[src/rtl/serial_pkg.sv]
// ============================================================================
// serial_pkg : shared types and helpers for the asynchronous serial TX
// Revision   : 1.0
// ============================================================================
`default_nettype none

package serial_pkg;

  typedef enum logic [2:0] {
    ST_IDLE   = 3'd0,
    ST_START  = 3'd1,
    ST_DATA   = 3'd2,
    ST_PARITY = 3'd3,
    ST_STOP   = 3'd4
  } t_tx_state;

  function automatic int max4(input int a, input int b, input int c, input int d);
    int m;
    m = a;
    if (b > m) m = b;
    if (c > m) m = c;
    if (d > m) m = d;
    return m;
  endfunction

  // Operand is zero-extended by the caller, which leaves the XOR reduction unchanged.
  function automatic logic calc_parity(input logic [31:0] data, input logic odd);
    return (^data) ^ odd;
  endfunction

endpackage

`default_nettype wire

[src/rtl/serial_async_tx_ext_sync_fifo.sv]
// ============================================================================
// sync_fifo : single-clock FIFO with occupancy output (power-of-two depth)
// Revision  : 1.0
// ============================================================================
`default_nettype none

module sync_fifo #(
  parameter int WIDTH = 8,
  parameter int DEPTH = 4
) (
  input  logic                       clk,
  input  logic                       rst,
  input  logic                       i_push,
  input  logic                       i_pop,
  input  logic [WIDTH-1:0]           i_data,
  output logic [WIDTH-1:0]           o_data,
  output logic                       o_full,
  output logic                       o_empty,
  output logic [$clog2(DEPTH+1)-1:0] o_level
);

  localparam int c_aw = $clog2(DEPTH);
  localparam int c_lw = $clog2(DEPTH+1);

  logic [WIDTH-1:0] r_mem [DEPTH];
  logic [c_aw-1:0]  r_wp;
  logic [c_aw-1:0]  r_rp;
  logic [c_lw-1:0]  r_level;
  logic             w_push;
  logic             w_pop;

  assign o_full  = (r_level == c_lw'(DEPTH));
  assign o_empty = (r_level == '0);
  assign w_push  = i_push && !o_full;
  assign w_pop   = i_pop && !o_empty;
  assign o_data  = r_mem[r_rp];
  assign o_level = r_level;

  always_ff @(posedge clk) begin
    if (w_push) r_mem[r_wp] <= i_data;
  end

  always_ff @(posedge clk) begin
    if (rst) begin
      r_wp    <= '0;
      r_rp    <= '0;
      r_level <= '0;
    end else begin
      if (w_push) r_wp <= r_wp + c_aw'(1);
      if (w_pop)  r_rp <= r_rp + c_aw'(1);
      case ({w_push, w_pop})
        2'b10:   r_level <= r_level + c_lw'(1);
        2'b01:   r_level <= r_level - c_lw'(1);
        default: r_level <= r_level;
      endcase
    end
  end

endmodule

`default_nettype wire

[src/rtl/serial_async_tx_ext.sv]
// ============================================================================
// serial_async_tx_ext : UART-style transmitter, baud tick in the main clock
// domain, ready/valid input, gapless frames. Optional input FIFO via the
// SERIAL_TX_FIFO_EN macro.
// Revision            : 1.0
// ============================================================================
`default_nettype none

module serial_async_tx_ext
  import serial_pkg::*;
#(
  parameter int   MAIN_CLK_HZ          = 50_000_000,
  parameter int   SERIAL_CLK_HZ        = 9_600,
  parameter logic SERIAL_DATA_INACTIVE = 1'b1,
  parameter int   BITS                 = 8,
  parameter int   START_BITS           = 1,
  parameter int   PARITY_BITS          = 0,
  parameter logic PARITY_ODD           = 1'b0,
  parameter int   STOP_BITS            = 1,
  parameter logic LOWBIT_FIRST         = 1'b1,
  parameter int   FIFO_DEPTH           = 4
) (
  input  logic                            in_clk,
  input  logic                            in_rst,
  input  logic                            in_valid,
  output logic                            out_ready,
  input  logic [BITS-1:0]                 in_parallel,
  output logic                            out_serial,
  output logic                            out_busy,
  output logic                            out_word_done,
  output logic [$clog2(FIFO_DEPTH+1)-1:0] out_fifo_level
);

  localparam int c_div    = MAIN_CLK_HZ / SERIAL_CLK_HZ;
  localparam int c_tick_w = (c_div > 1) ? $clog2(c_div) : 1;
  localparam int c_cnt_w  = $clog2(max4(BITS, START_BITS, PARITY_BITS, STOP_BITS)) + 1;

  generate
    if (c_div < 2) begin : g_div_chk
      $error("serial_async_tx_ext: MAIN_CLK_HZ / SERIAL_CLK_HZ must be at least 2");
    end
  endgenerate

  function automatic int phase_len(input t_tx_state s);
    case (s)
      ST_START:  return START_BITS;
      ST_DATA:   return BITS;
      ST_PARITY: return PARITY_BITS;
      ST_STOP:   return STOP_BITS;
      default:   return 0;
    endcase
  endfunction

  // ST_IDLE as a result means the frame has ended; the data phase is never empty.
  function automatic t_tx_state next_phase(input t_tx_state s);
    case (s)
      ST_IDLE:   return (START_BITS > 0) ? ST_START : ST_DATA;
      ST_START:  return ST_DATA;
      ST_DATA:   return (PARITY_BITS > 0) ? ST_PARITY : ((STOP_BITS > 0) ? ST_STOP : ST_IDLE);
      ST_PARITY: return (STOP_BITS > 0) ? ST_STOP : ST_IDLE;
      default:   return ST_IDLE;
    endcase
  endfunction

  function automatic logic line_level(input t_tx_state s, input logic [c_cnt_w-1:0] b,
                                      input logic [BITS-1:0] sh, input logic p);
    logic [BITS-1:0] t;
    t = LOWBIT_FIRST ? (sh >> b) : (sh << b);
    case (s)
      ST_START:  return 1'b0;
      ST_DATA:   return LOWBIT_FIRST ? t[0] : t[BITS-1];
      ST_PARITY: return p;
      ST_STOP:   return 1'b1;
      default:   return SERIAL_DATA_INACTIVE;
    endcase
  endfunction

  t_tx_state           r_state;
  logic [c_tick_w-1:0] r_tick;
  logic [c_cnt_w-1:0]  r_bit;
  logic [BITS-1:0]     r_shift;
  logic                r_par;
  logic                r_serial;

  t_tx_state           w_nxt_state;
  logic [c_tick_w-1:0] w_nxt_tick;
  logic [c_cnt_w-1:0]  w_nxt_bit;
  logic [BITS-1:0]     w_nxt_shift;
  logic                w_nxt_par;
  logic                w_tick_end;
  logic                w_bit_last;
  logic                w_frame_end;
  logic                w_load;
  logic [BITS-1:0]     w_load_data;

  assign w_tick_end  = (r_tick == c_tick_w'(c_div - 1));
  assign w_bit_last  = (r_bit == c_cnt_w'(phase_len(r_state) - 1));
  assign w_frame_end = (r_state != ST_IDLE) && w_tick_end && w_bit_last &&
                       (next_phase(r_state) == ST_IDLE);

`ifdef SERIAL_TX_FIFO_EN
  logic w_full;
  logic w_empty;

  assign out_ready = !in_rst && !w_full;
  assign w_load    = !w_empty && ((r_state == ST_IDLE) || w_frame_end);

  sync_fifo #(
    .WIDTH(BITS),
    .DEPTH(FIFO_DEPTH)
  ) u_fifo (
    .clk    (in_clk),
    .rst    (in_rst),
    .i_push (in_valid && out_ready),
    .i_pop  (w_load),
    .i_data (in_parallel),
    .o_data (w_load_data),
    .o_full (w_full),
    .o_empty(w_empty),
    .o_level(out_fifo_level)
  );
`else
  assign out_ready      = !in_rst && ((r_state == ST_IDLE) || w_frame_end);
  assign w_load         = in_valid && out_ready;
  assign w_load_data    = in_parallel;
  assign out_fifo_level = '0;
`endif

  always_comb begin
    w_nxt_state = r_state;
    w_nxt_tick  = r_tick;
    w_nxt_bit   = r_bit;
    w_nxt_shift = r_shift;
    w_nxt_par   = r_par;
    if ((r_state == ST_IDLE) || w_frame_end) begin
      if (w_load) begin
        w_nxt_state = next_phase(ST_IDLE);
        w_nxt_tick  = '0;
        w_nxt_bit   = '0;
        w_nxt_shift = w_load_data;
        w_nxt_par   = calc_parity(32'(w_load_data), PARITY_ODD);
      end else if (w_frame_end) begin
        w_nxt_state = ST_IDLE;
        w_nxt_tick  = '0;
        w_nxt_bit   = '0;
      end
    end else if (w_tick_end) begin
      w_nxt_tick = '0;
      if (w_bit_last) begin
        w_nxt_state = next_phase(r_state);
        w_nxt_bit   = '0;
      end else begin
        w_nxt_bit = r_bit + c_cnt_w'(1);
      end
    end else begin
      w_nxt_tick = r_tick + c_tick_w'(1);
    end
  end

  // The line level is registered from the next-state values so it changes with the state.
  always_ff @(posedge in_clk) begin
    if (in_rst) begin
      r_state  <= ST_IDLE;
      r_tick   <= '0;
      r_bit    <= '0;
      r_shift  <= '0;
      r_par    <= 1'b0;
      r_serial <= SERIAL_DATA_INACTIVE;
    end else begin
      r_state  <= w_nxt_state;
      r_tick   <= w_nxt_tick;
      r_bit    <= w_nxt_bit;
      r_shift  <= w_nxt_shift;
      r_par    <= w_nxt_par;
      r_serial <= line_level(w_nxt_state, w_nxt_bit, w_nxt_shift, w_nxt_par);
    end
  end

  assign out_serial    = r_serial;
  assign out_busy      = (r_state != ST_IDLE);
  assign out_word_done = w_frame_end;

endmodule

`default_nettype wire

[config.mk]
export PLATFORM = asap7
export DESIGN_NAME = serial_async_tx_ext
export DESIGN_NICKNAME = d
export VERILOG_FILES = /design/src/rtl/serial_pkg.sv /design/src/rtl/serial_async_tx_ext_sync_fifo.sv /design/src/rtl/serial_async_tx_ext.sv
export SDC_FILE = /design/constraint.sdc
export NUM_CORES = 1
export LEC_CHECK = 0
export BUFFER_PORTS_ARGS = -buffer_cell BUFx2_ASAP7_75t_R
export CAP_MARGIN = 5
export CORE_UTILIZATION = 66
export CORNER = BC
export CTS_BUF_LIST = BUFx8_ASAP7_75t_R
export DETAILED_ROUTE_END_ITERATION = 8
export GPL_TIMING_DRIVEN = 1
export PLACE_DENSITY = 0.89
export SYNTH_ARGS = -nofsm -noshare
export SYNTH_HDL_FRONTEND = slang
export SYNTH_SLANG_ARGS = --single-unit
[constraint.sdc]
# times in ps, capacitances in fF
create_clock -name in_clk -period 770 [get_ports in_clk]
set_clock_uncertainty 5 [all_clocks]
set_input_delay 38.5 -clock in_clk [delete_from_list [all_inputs] [get_ports in_clk]]
set_output_delay 38.5 -clock in_clk [all_outputs]
set_load 2 [all_outputs]
==> results of run 1 <==
[placed cells by master (no fill, tap or decap), types with 2 or more instances in the layout]
| cell type | Yosys | final |
|---|---|---|
| DFFHQNx1 | 30 | 30 |
| INVx1 | 18 | 18 |
| AO21x1 | 16 | 16 |
| NAND2x1 | 16 | 16 |
| AND2x2 | 15 | 15 |
| NOR2x1 | 15 | 15 |
| AND3x1 | 14 | 14 |
| BUFx2 | 4 | 14 |
| OAI21x1 | 11 | 11 |
| OR3x1 | 10 | 10 |
| XNOR2x2 | 8 | 8 |
| OA21x2 | 7 | 7 |
| OA211x2 | 7 | 7 |
| OR4x1 | 6 | 6 |
| BUFx8 | 0 | 6 |
| OR5x1 | 3 | 3 |
| OR4x2 | 3 | 3 |
| AOI21x1 | 3 | 3 |
| TIELOx1 | 1 | 3 |
| XOR2x2 | 2 | 2 |
| OR3x2 | 2 | 2 |
| OR3x4 | 2 | 2 |
| AO211x2 | 2 | 2 |
| INVx3 | 1 | 2 |
| OR2x2 | 2 | 2 |
| AO32x1 | 2 | 2 |
[power breakdown]
group	switching [mW]	internal (mW)
combinational	0.0103	0.0108
sequential	0.00142	0.0611
clock	0.0214	0.0358
[cell families (layout without fill, tap and decap cells)]
logic type	Yosys count	after routing	share of synthesized area (%)
XOR/XNOR	10	10	5.96
AO/OA/AOI/OAI	51	51	21.5
other	1	3	0.163
AND/OR/NAND/NOR	91	91	31.5
flip-flops	30	30	32.5
buffers and inverters	32	41	8.29
[flip-flops by register name (all words and copies together), names as in the netlist]
register and flops:
r_tick 13, r_bit 4, r_state 3, r_par 1, r_shift 8, out_serial 1
[how the worst min path moves through the flow]
stage | startpoint | end | depth (start not counted)
global placement | r_tick[11] | r_tick[11] | 2
CTS | in_rst | r_tick[4] | 2
detailed placement | r_par | r_par | 2
floorplan | r_par | r_par | 2
global route | in_rst | r_tick[4] | 2
finish | in_rst | r_tick[4] | 2
[layer usage]
metal / track usage, % / share of wire, %
M7: 0 / 0
M3: 18.0 / 52
M6: 0 / 0
M4: 4.20 / 11
M5: 1.32 / 1.8
M2: 17.7 / 35
[final cells by class]
type	instances	area share, %
Sequential cell	30	30.0
Multi-Input combinational cell	152	54.4
Timing Repair Buffer	14	3.50
Clock inverter	1	0.250
Tie cell	3	0.450
Inverter	20	3.15
Tap cell	46	4.60
Clock buffer	6	3.60
[through the flow]
| step | cell area [µm²] | hold slack [ps] | cells |
|---|---|---|---|
| 2_1_floorplan | 27.0 | 40.5 | 217 |
| 3_3_place_gp | 28.0 | 42.6 | 265 |
| 3_5_place_dp | 28.0 | 42.9 | 265 |
| 4_1_cts | 29.2 | 18.1 | 272 |
| 5_1_grt | 29.2 | 19.2 | 272 |
| 6_report | 29.2 | 18.8 | 272 |
==> results.toml, run 1 <==
[synth]
synth_cell_type_count = 35
synth_most_common_cell = "DFFHQNx1"
ys_seq_area_share_pct = 32.5
yosys.area.top_type = "DFFHQNx1"
synthCells = 215
synth_top_area_share_pct = 32.5
ys_async_sr_fraction_pct = 0
syn_avg_cell_area_um2 = 0.125
yosys-top-cells-area = "DFFHQNx1, AO21x1, NAND2x1, AND2x2, NOR2x1"
synth-seq-cells = 30
syn-cell-area_um2 = 26.9
synth_ff_type = "DFFHQNx1"
synth_common_cells = "DFFHQNx1, INVx1, AO21x1, NAND2x1"
yosysWarnings = 1

[routing]
post_drt_via_cell_ratio = 6.88
drt-initial-drc-count = 45
num_vias = 1870
antenna_left = 0
m3_length_um = 229
wl_m2_um = 154
wl_m4_um = 49
drc_errors = 0
wl_per_cell_um = 1.63
wl_um = 442
first_pass_iters = 2

[die]
start_util_pct = 68.6
ios = 18
core_um2 = 39.2
dieArea_um2 = 70.3
dieWidth_um = 8.38
die-height_um = 8.38
placementRows = 23

[critical_path]
critPathMaxStageDelay_ps = 49
path_buf_inv = 0
arrival_ps = 341
crit-reg2reg-launch = "r_tick[0]"
critical_path_class = "reg -> reg"
startpoint = "r_tick[0]"
crit_fanout = 16
crit_path_start_kind = "flip-flop"
r2r_cells = 8
cp.required_ps = 795
cp-endpoint = "out_serial"
cp_top_family = "simple AND/OR/NAND/NOR gates"
rrSetupSlack_ps = 454
critPathCaptureType = "flip-flop"
cp_slowest_cell = "DFFHQNx1"
crit_top_cell = "OR3x1"
cp_cell_sequence = "OR3x1, OR4x2, AO211x2, AOI21x1, NOR2x1, OA211x2, OR3x1, AO31x2"
reg2reg_to = "out_serial"
cp.depth = 8

[timing]
timing.final.crit_share_pct = 41.0
setup_viol = 0
timing.final.ws_setup_ps = 454
period_needed_ps = 316
worst_pin_slew_ps = 97.2
rsz0062_at_grt = "false"
timing.fmax_mhz = 3170
maxSlewViolCount = 0
hold_viol = 0
slew-limit-headroom_pct = 69.6
fin_tns_setup_ps = 0

[cts]
cts_tree = "done"
clock_latency_ps = 35
root_buffer = "BUFx8"
clockBufferDepth = 2
path_clk_slew_ps = 10
cts_max_level = 2
cts_setup_buffers = 0
cts_buffers = 5
ctsHoldBuffers = 0
clkSinkCount = 30
ctsResizeCount = 0

[pwr]
peakVddDrop_mv = 1.93
total_leakage_power_nw = 18.7
power_density_nw_per_um2 = 4830
p_total_uw = 141

[global_route]
grt_max_degree = 18
grt.overflow.total = 0
groute.usage.overall_pct = 8.49
grt_pass1_wl_um = 754
grt_pass1_vias = 1737

[placement]
hpwl_um = 339
dp_slack_ps = 448
gp_congestion = 0.539
port_buffers = 14

[hold_path]
hold_path_class = "in -> reg"

[status]
outcome = "complete, no violations"

[run]
maxCapViolations = 0

[layout]
seq_area_um2 = 8.75
final_util_pct = 74.3
nNetsFinal = 237
nFillCells = 185
diodes = 0
final_layout_size_suffix_gt1_share_pct = 33.6
multi_input_area_um2 = 15.9
syn2layout_area_growth_pct = 8.40
Power figures use the tool's default switching activity.
==> inputs of run 2 (changes only) <==
Settings changed: CORE_UTILIZATION 66 to 61, PLACE_DENSITY 0.89 to 0.83.
Clock period 770 ps to 329 ps, I/O delays scaled along.
==> results.toml, run 2 (same netlist as run 1, synthesis figures left out) <==
[status]
outcome = "complete, no violations"

[placement]
gp_congestion = 0.499
hpwl_um = 324
place_area_um2 = 28.6
port_buffers = 14
place_inst = 273

[layout]
fin_cells = 284
final_area_um2 = 30.0
nFillCells = 214
diodes = 0
top_regs = "r_tick x13, r_shift x8, r_bit x4"
top_register = "r_tick"
final_layout_size_suffix_gt1_share_pct = 36.4
syn2layout_area_growth_pct = 11.7
layout_common_cells = "DFFHQNx1, INVx1, BUFx2"
largest_reg_flops = 13
nNetsFinal = 246
layout_commonest_cell = "DFFHQNx1"

[die]
die-height_um = 8.64
placementRows = 24
ios = 18
start_util_pct = 63.0
core_um2 = 42.7
dieWidth_um = 8.64
dieArea_um2 = 74.6

[routing]
drt-initial-drc-count = 33
first_pass_iters = 4
post_drt_via_cell_ratio = 6.55
wl_per_cell_um = 1.52
drc_errors = 0
wl_um = 432
antenna_left = 0
num_vias = 1859

[critical_path]
cp_cell_sequence = "NAND2x1, OR5x1, OR4x2, AO211x2, AOI21x1, NOR2x1, OA211x2, OR3x1, AO31x2"
crit-reg2reg-launch = "r_tick[9]"
crit_path_start_kind = "flip-flop"
critPathMaxStageDelay_ps = 50
cp_slowest_cell = "DFFHQNx1"
crit_fanout = 14
cp.required_ps = 356
rrSetupSlack_ps = 27
reg2reg_to = "out_serial"
cp_top_family = "simple AND/OR/NAND/NOR gates"
path_buf_inv = 0
r2r_cells = 9
arrival_ps = 329
critical_path_class = "reg -> reg"
critPathCaptureType = "flip-flop"

[cts]
cts_setup_buffers = 0
cts_max_level = 2
clkSinkCount = 30
ctsResizeCount = 0
clockBufferDepth = 2
cts_buffers = 5
path_clk_slew_ps = 11
cts_tree = "done"
clock_latency_ps = 36
root_buffer = "BUFx8"
ctsHoldBuffers = 3

[hold_path]
min_path_cells = 3
hold_end = "r_shift[1]"
hold_path_class = "in -> reg"
hp-start = "in_parallel[1]"

[timing]
setup_viol = 0
timing.fmax_mhz = 3310
fin_tns_setup_ps = 0
maxSlewViolCount = 0
period_needed_ps = 302
timing.final.crit_share_pct = 91.9
hold_viol = 0
whs_ps = 2.60
worst_pin_slew_ps = 89.5
slew-limit-headroom_pct = 72.0
rsz0062_at_grt = "false"

[pwr]
netSwitchingPower_uw = 83.0
pwr-share-clk_pct = 41.4
sw_frac_of_total_pct = 24.5
total_leakage_power_nw = 19.5
p_total_uw = 339
p_seq_share_pct = 43.1
combinationalPowerShare_pct = 15.5
p_int_uw = 256
power_density_nw_per_um2 = 11300
peakVddDrop_mv = 2.81

[global_route]
grt_pass1_vias = 1744
grt.overflow.total = 0
grt_max_degree = 17
grt_pass1_wl_um = 725
groute.usage.overall_pct = 7.46

[run]
maxCapViolations = 0
-- run 2: changes by cell type in the layout (fill, tap and decap cells not counted), sizes merged --
cell  change
INV       +1
BUF       +9
-- run 2: tightest hold or removal path, stage by stage --
cell and delay [ps]:
BUFx2 12, AO21x1 14, AND2x2 13
-- run 2: area by class of cell --
type,instances,area [µm²],area share [%]
sequential,30,8.75,29.1
tap,48,1.40,4.66
clock buffer,6,1.05,3.50
inverter,20,0.919,3.06
timing repair buffer,23,1.76,5.87
multi-input combinational,152,15.9,52.9
tie,3,0.131,0.437
clock inverter,2,0.146,0.485
-- run 2: per-layer routing --
metal | vias to the layer above | global-route usage, % | wire length [µm]
M1 | 774 | - | -
M7 | - | 0 | 0
M4 | 14 | 2.99 | 33
M2 | 1001 | 16.0 | 165
M6 | 0 | 0 | 0
M3 | 70 | 15.1 | 224
M5 | 0 | 2.05 | 9
-- run 2: power groups by stage --
stage                     logic (mW)  registers, mW  clock network [mW]
after floorplan               0.0460          0.149                   0
after global placement        0.0516          0.150                   0
after detailed placement      0.0516          0.150                   0
after CTS                     0.0526          0.146               0.140
after global routing          0.0547          0.146               0.144
final                         0.0524          0.146               0.140
-- run 2: worst max-delay path by stage --
stage / depth (start not counted) / start / endpoint / slack [ps]
after floorplan: 9 / r_state[2] / r_tick[12] / 45
after global placement: 9 / r_tick[9] / out_serial / 32
after detailed placement: 9 / r_tick[9] / out_serial / 28
after CTS: 9 / r_tick[9] / out_serial / 30
after global routing: 9 / r_tick[9] / out_serial / 23
final: 9 / r_tick[9] / out_serial / 27
-- run 2: stage by stage --
step	util (%)	setup slack, ps
after floorplan	-	45.1
after global placement	67.0	31.9
after detailed placement	67.0	28.4
after CTS	70.4	29.9
after global routing	70.4	23.1
final	70.4	26.7
==> inputs of run 3 (changes only) <==
Settings changed: ABC_AREA from default to 1, CORE_UTILIZATION 61 to 62, PLACE_DENSITY 0.83 to 0.84.
==> results.toml, run 3 <==
[routing]
wl_m4_um = 37
drt-initial-drc-count = 23
first_pass_iters = 3
antenna_left = 0
m3_length_um = 209
post_drt_via_cell_ratio = 5.96
wl_per_cell_um = 1.35
wl_um = 442
drc_errors = 0
wl_m2_um = 185
num_vias = 1955

[pwr]
sw_frac_of_total_pct = 26.8
pwr-share-clk_pct = 38.1
p_int_uw = 241
combinationalPowerShare_pct = 17.5
p_seq_share_pct = 44.4
peakVddDrop_mv = 2.82
total_leakage_power_nw = 21.2
power_density_nw_per_um2 = 9800
netSwitchingPower_uw = 88.0
p_total_uw = 329

[hold_path]
hold_path_class = "in -> reg"
hp-start = "in_rst"
min_path_cells = 2
hold_end = "r_shift[6]"

[synth]
synth_common_cells = "INVx1, DFFHQNx1, NOR2x1"
synth-simple-area-share_pct = 30.8
syn-cell-area_um2 = 30.8
yosys.area.top_type = "DFFHQNx1"
synthXorXnorAreaFrac_pct = 4.69
yosys-top-cells-area = "DFFHQNx1, AOI21x1, NOR2x1, NAND2x1, OAI21x1"
syn_avg_cell_area_um2 = 0.118
synthCells = 261
synth_adder_area_share_pct = 0
synth_most_common_cell = "INVx1"
ys_async_sr_fraction_pct = 0
ys_seq_area_share_pct = 28.4
synth_top_area_share_pct = 28.4
synth_cell_type_count = 28
yosysWarnings = 1
synth-compound-area-share_pct = 24.7
synth_ff_type = "DFFHQNx1"
synth_comb_area_leader = "simple AND/OR/NAND/NOR gates"
synth-seq-cells = 30

[status]
outcome = "complete, no violations"

[layout]
nFillCells = 260
nNetsFinal = 288
top_regs = "r_tick x13, r_shift x8, r_bit x4"
final_layout_size_suffix_gt1_share_pct = 28.4
fin_cells = 328
final_area_um2 = 33.5
largest_reg_flops = 13
layout_commonest_cell = "INVx1"
top_register = "r_tick"
layout_common_cells = "INVx1, DFFHQNx1, NOR2x1"
diodes = 0
final_util_pct = 71.3
syn2layout_area_growth_pct = 8.95

[critical_path]
cp.required_ps = 352
critPathCaptureType = "flip-flop"
critPathMaxStageDelay_ps = 69
crit_fanout = 7
critical_path_class = "reg -> reg"
arrival_ps = 320
cp_slowest_cell = "DFFHQNx1"
r2r_cells = 14
rrSetupSlack_ps = 31
cp_cell_sequence = "AOI21x1, INVx2, NAND2x2, AOI21x1, OAI21x1, OAI21x1, INVx3, AOI21x1, INVx3, AOI21x1, OAI21x1, NAND2x1, AOI21x1, OAI21x1"
reg2reg_to = "out_serial"
crit_path_start_kind = "flip-flop"
crit_top_cell = "AOI21x1"
crit-reg2reg-launch = "r_state[2]"

[timing]
whs_ps = 1.65
period_needed_ps = 298
slew-limit-headroom_pct = 76.3
timing.final.crit_share_pct = 90.4
timing.fmax_mhz = 3360
maxSlewViolCount = 0
fin_tns_setup_ps = 0
rsz0062_at_grt = "false"
worst_pin_slew_ps = 76.0
setup_viol = 0
hold_viol = 0
timing.final.ws_setup_ps = 31.4

[die]
ios = 18
placementRows = 25
dieArea_um2 = 81.8
core_um2 = 47.0
start_util_pct = 65.5
die-height_um = 9.05
dieWidth_um = 9.05

[placement]
hpwl_um = 360
place_inst = 315
port_buffers = 14
place_area_um2 = 32.1
dp_slack_ps = 28.0
gp_congestion = 0.530

[global_route]
groute.usage.overall_pct = 7.64
grt_pass1_vias = 1870
grt.overflow.total = 0
grt_pass1_wl_um = 791
grt_max_degree = 15

[cts]
path_clk_slew_ps = 11
clock_latency_ps = 36
cts_buffers = 5
cts_max_level = 2
clockBufferDepth = 2
root_buffer = "BUFx8"
cts_tree = "done"
ctsResizeCount = 0
clkSinkCount = 30

[run]
maxCapViolations = 0
## run 3: worst max-delay path by stage
stage,startpoint,end,slack [ps],depth (start not counted)
4_1_cts,r_state[2],out_serial,32,14
3_5_place_dp,r_state[2],out_serial,28,14
6_report,r_state[2],out_serial,31,14
2_1_floorplan,r_state[2],out_serial,65,15
3_3_place_gp,r_state[2],out_serial,32,14
5_1_grt,r_state[2],out_serial,17,14
## run 3: what timing repair did
item | 4_1_cts | 5_1_grt
setup buffers | 0 | 0
endpoints found under the hold margin | 5 | 0
hold buffers | 5 | 0
## run 3: final cells by class
class / count / area (µm²) / area share [%]
tap: 50 / 1.46 / 4.35
tie: 3 / 0.131 / 0.391
clock inverter: 3 / 0.190 / 0.565
multi-input combinational: 174 / 18.5 / 55.2
timing repair buffer: 21 / 1.56 / 4.65
clock buffer: 5 / 0.875 / 2.61
sequential: 30 / 8.75 / 26.1
inverter: 42 / 2.06 / 6.13
## run 3: power groups by stage
stage	clock network (mW)	registers (mW)	logic, mW
after CTS	0.126	0.146	0.0578
after global routing	0.130	0.146	0.0604
after detailed placement	0	0.150	0.0565
after floorplan	0	0.149	0.0512
after global placement	0	0.150	0.0562
final	0.125	0.146	0.0575
## run 3: worst max-delay path, delay by kind of cell, from the launching register on
family / cells / cell delay (ps)
compound gates: 9 / 148
flops: 1 / 69
buf+inv: 3 / 42
simple gates: 2 / 22
## run 3: logic make-up (layout without fill, tap and decap cells)
group / Yosys count / after routing
AO/OA/AOI/OAI: 70 / 70
buffers and inverters: 56 / 71
flip-flops: 30 / 30
AND/OR/NAND/NOR: 95 / 95
other: 1 / 3
XOR/XNOR: 9 / 9
## run 3: per-layer routing
metal	track usage (%)	up-vias	part of all wire, %
M1	-	860	-
M2	17.9	1003	42
M3	14.4	80	47
M4	2.66	12	8.4
M5	2.29	0	2.3
M6	0	0	0
M7	0	-	0
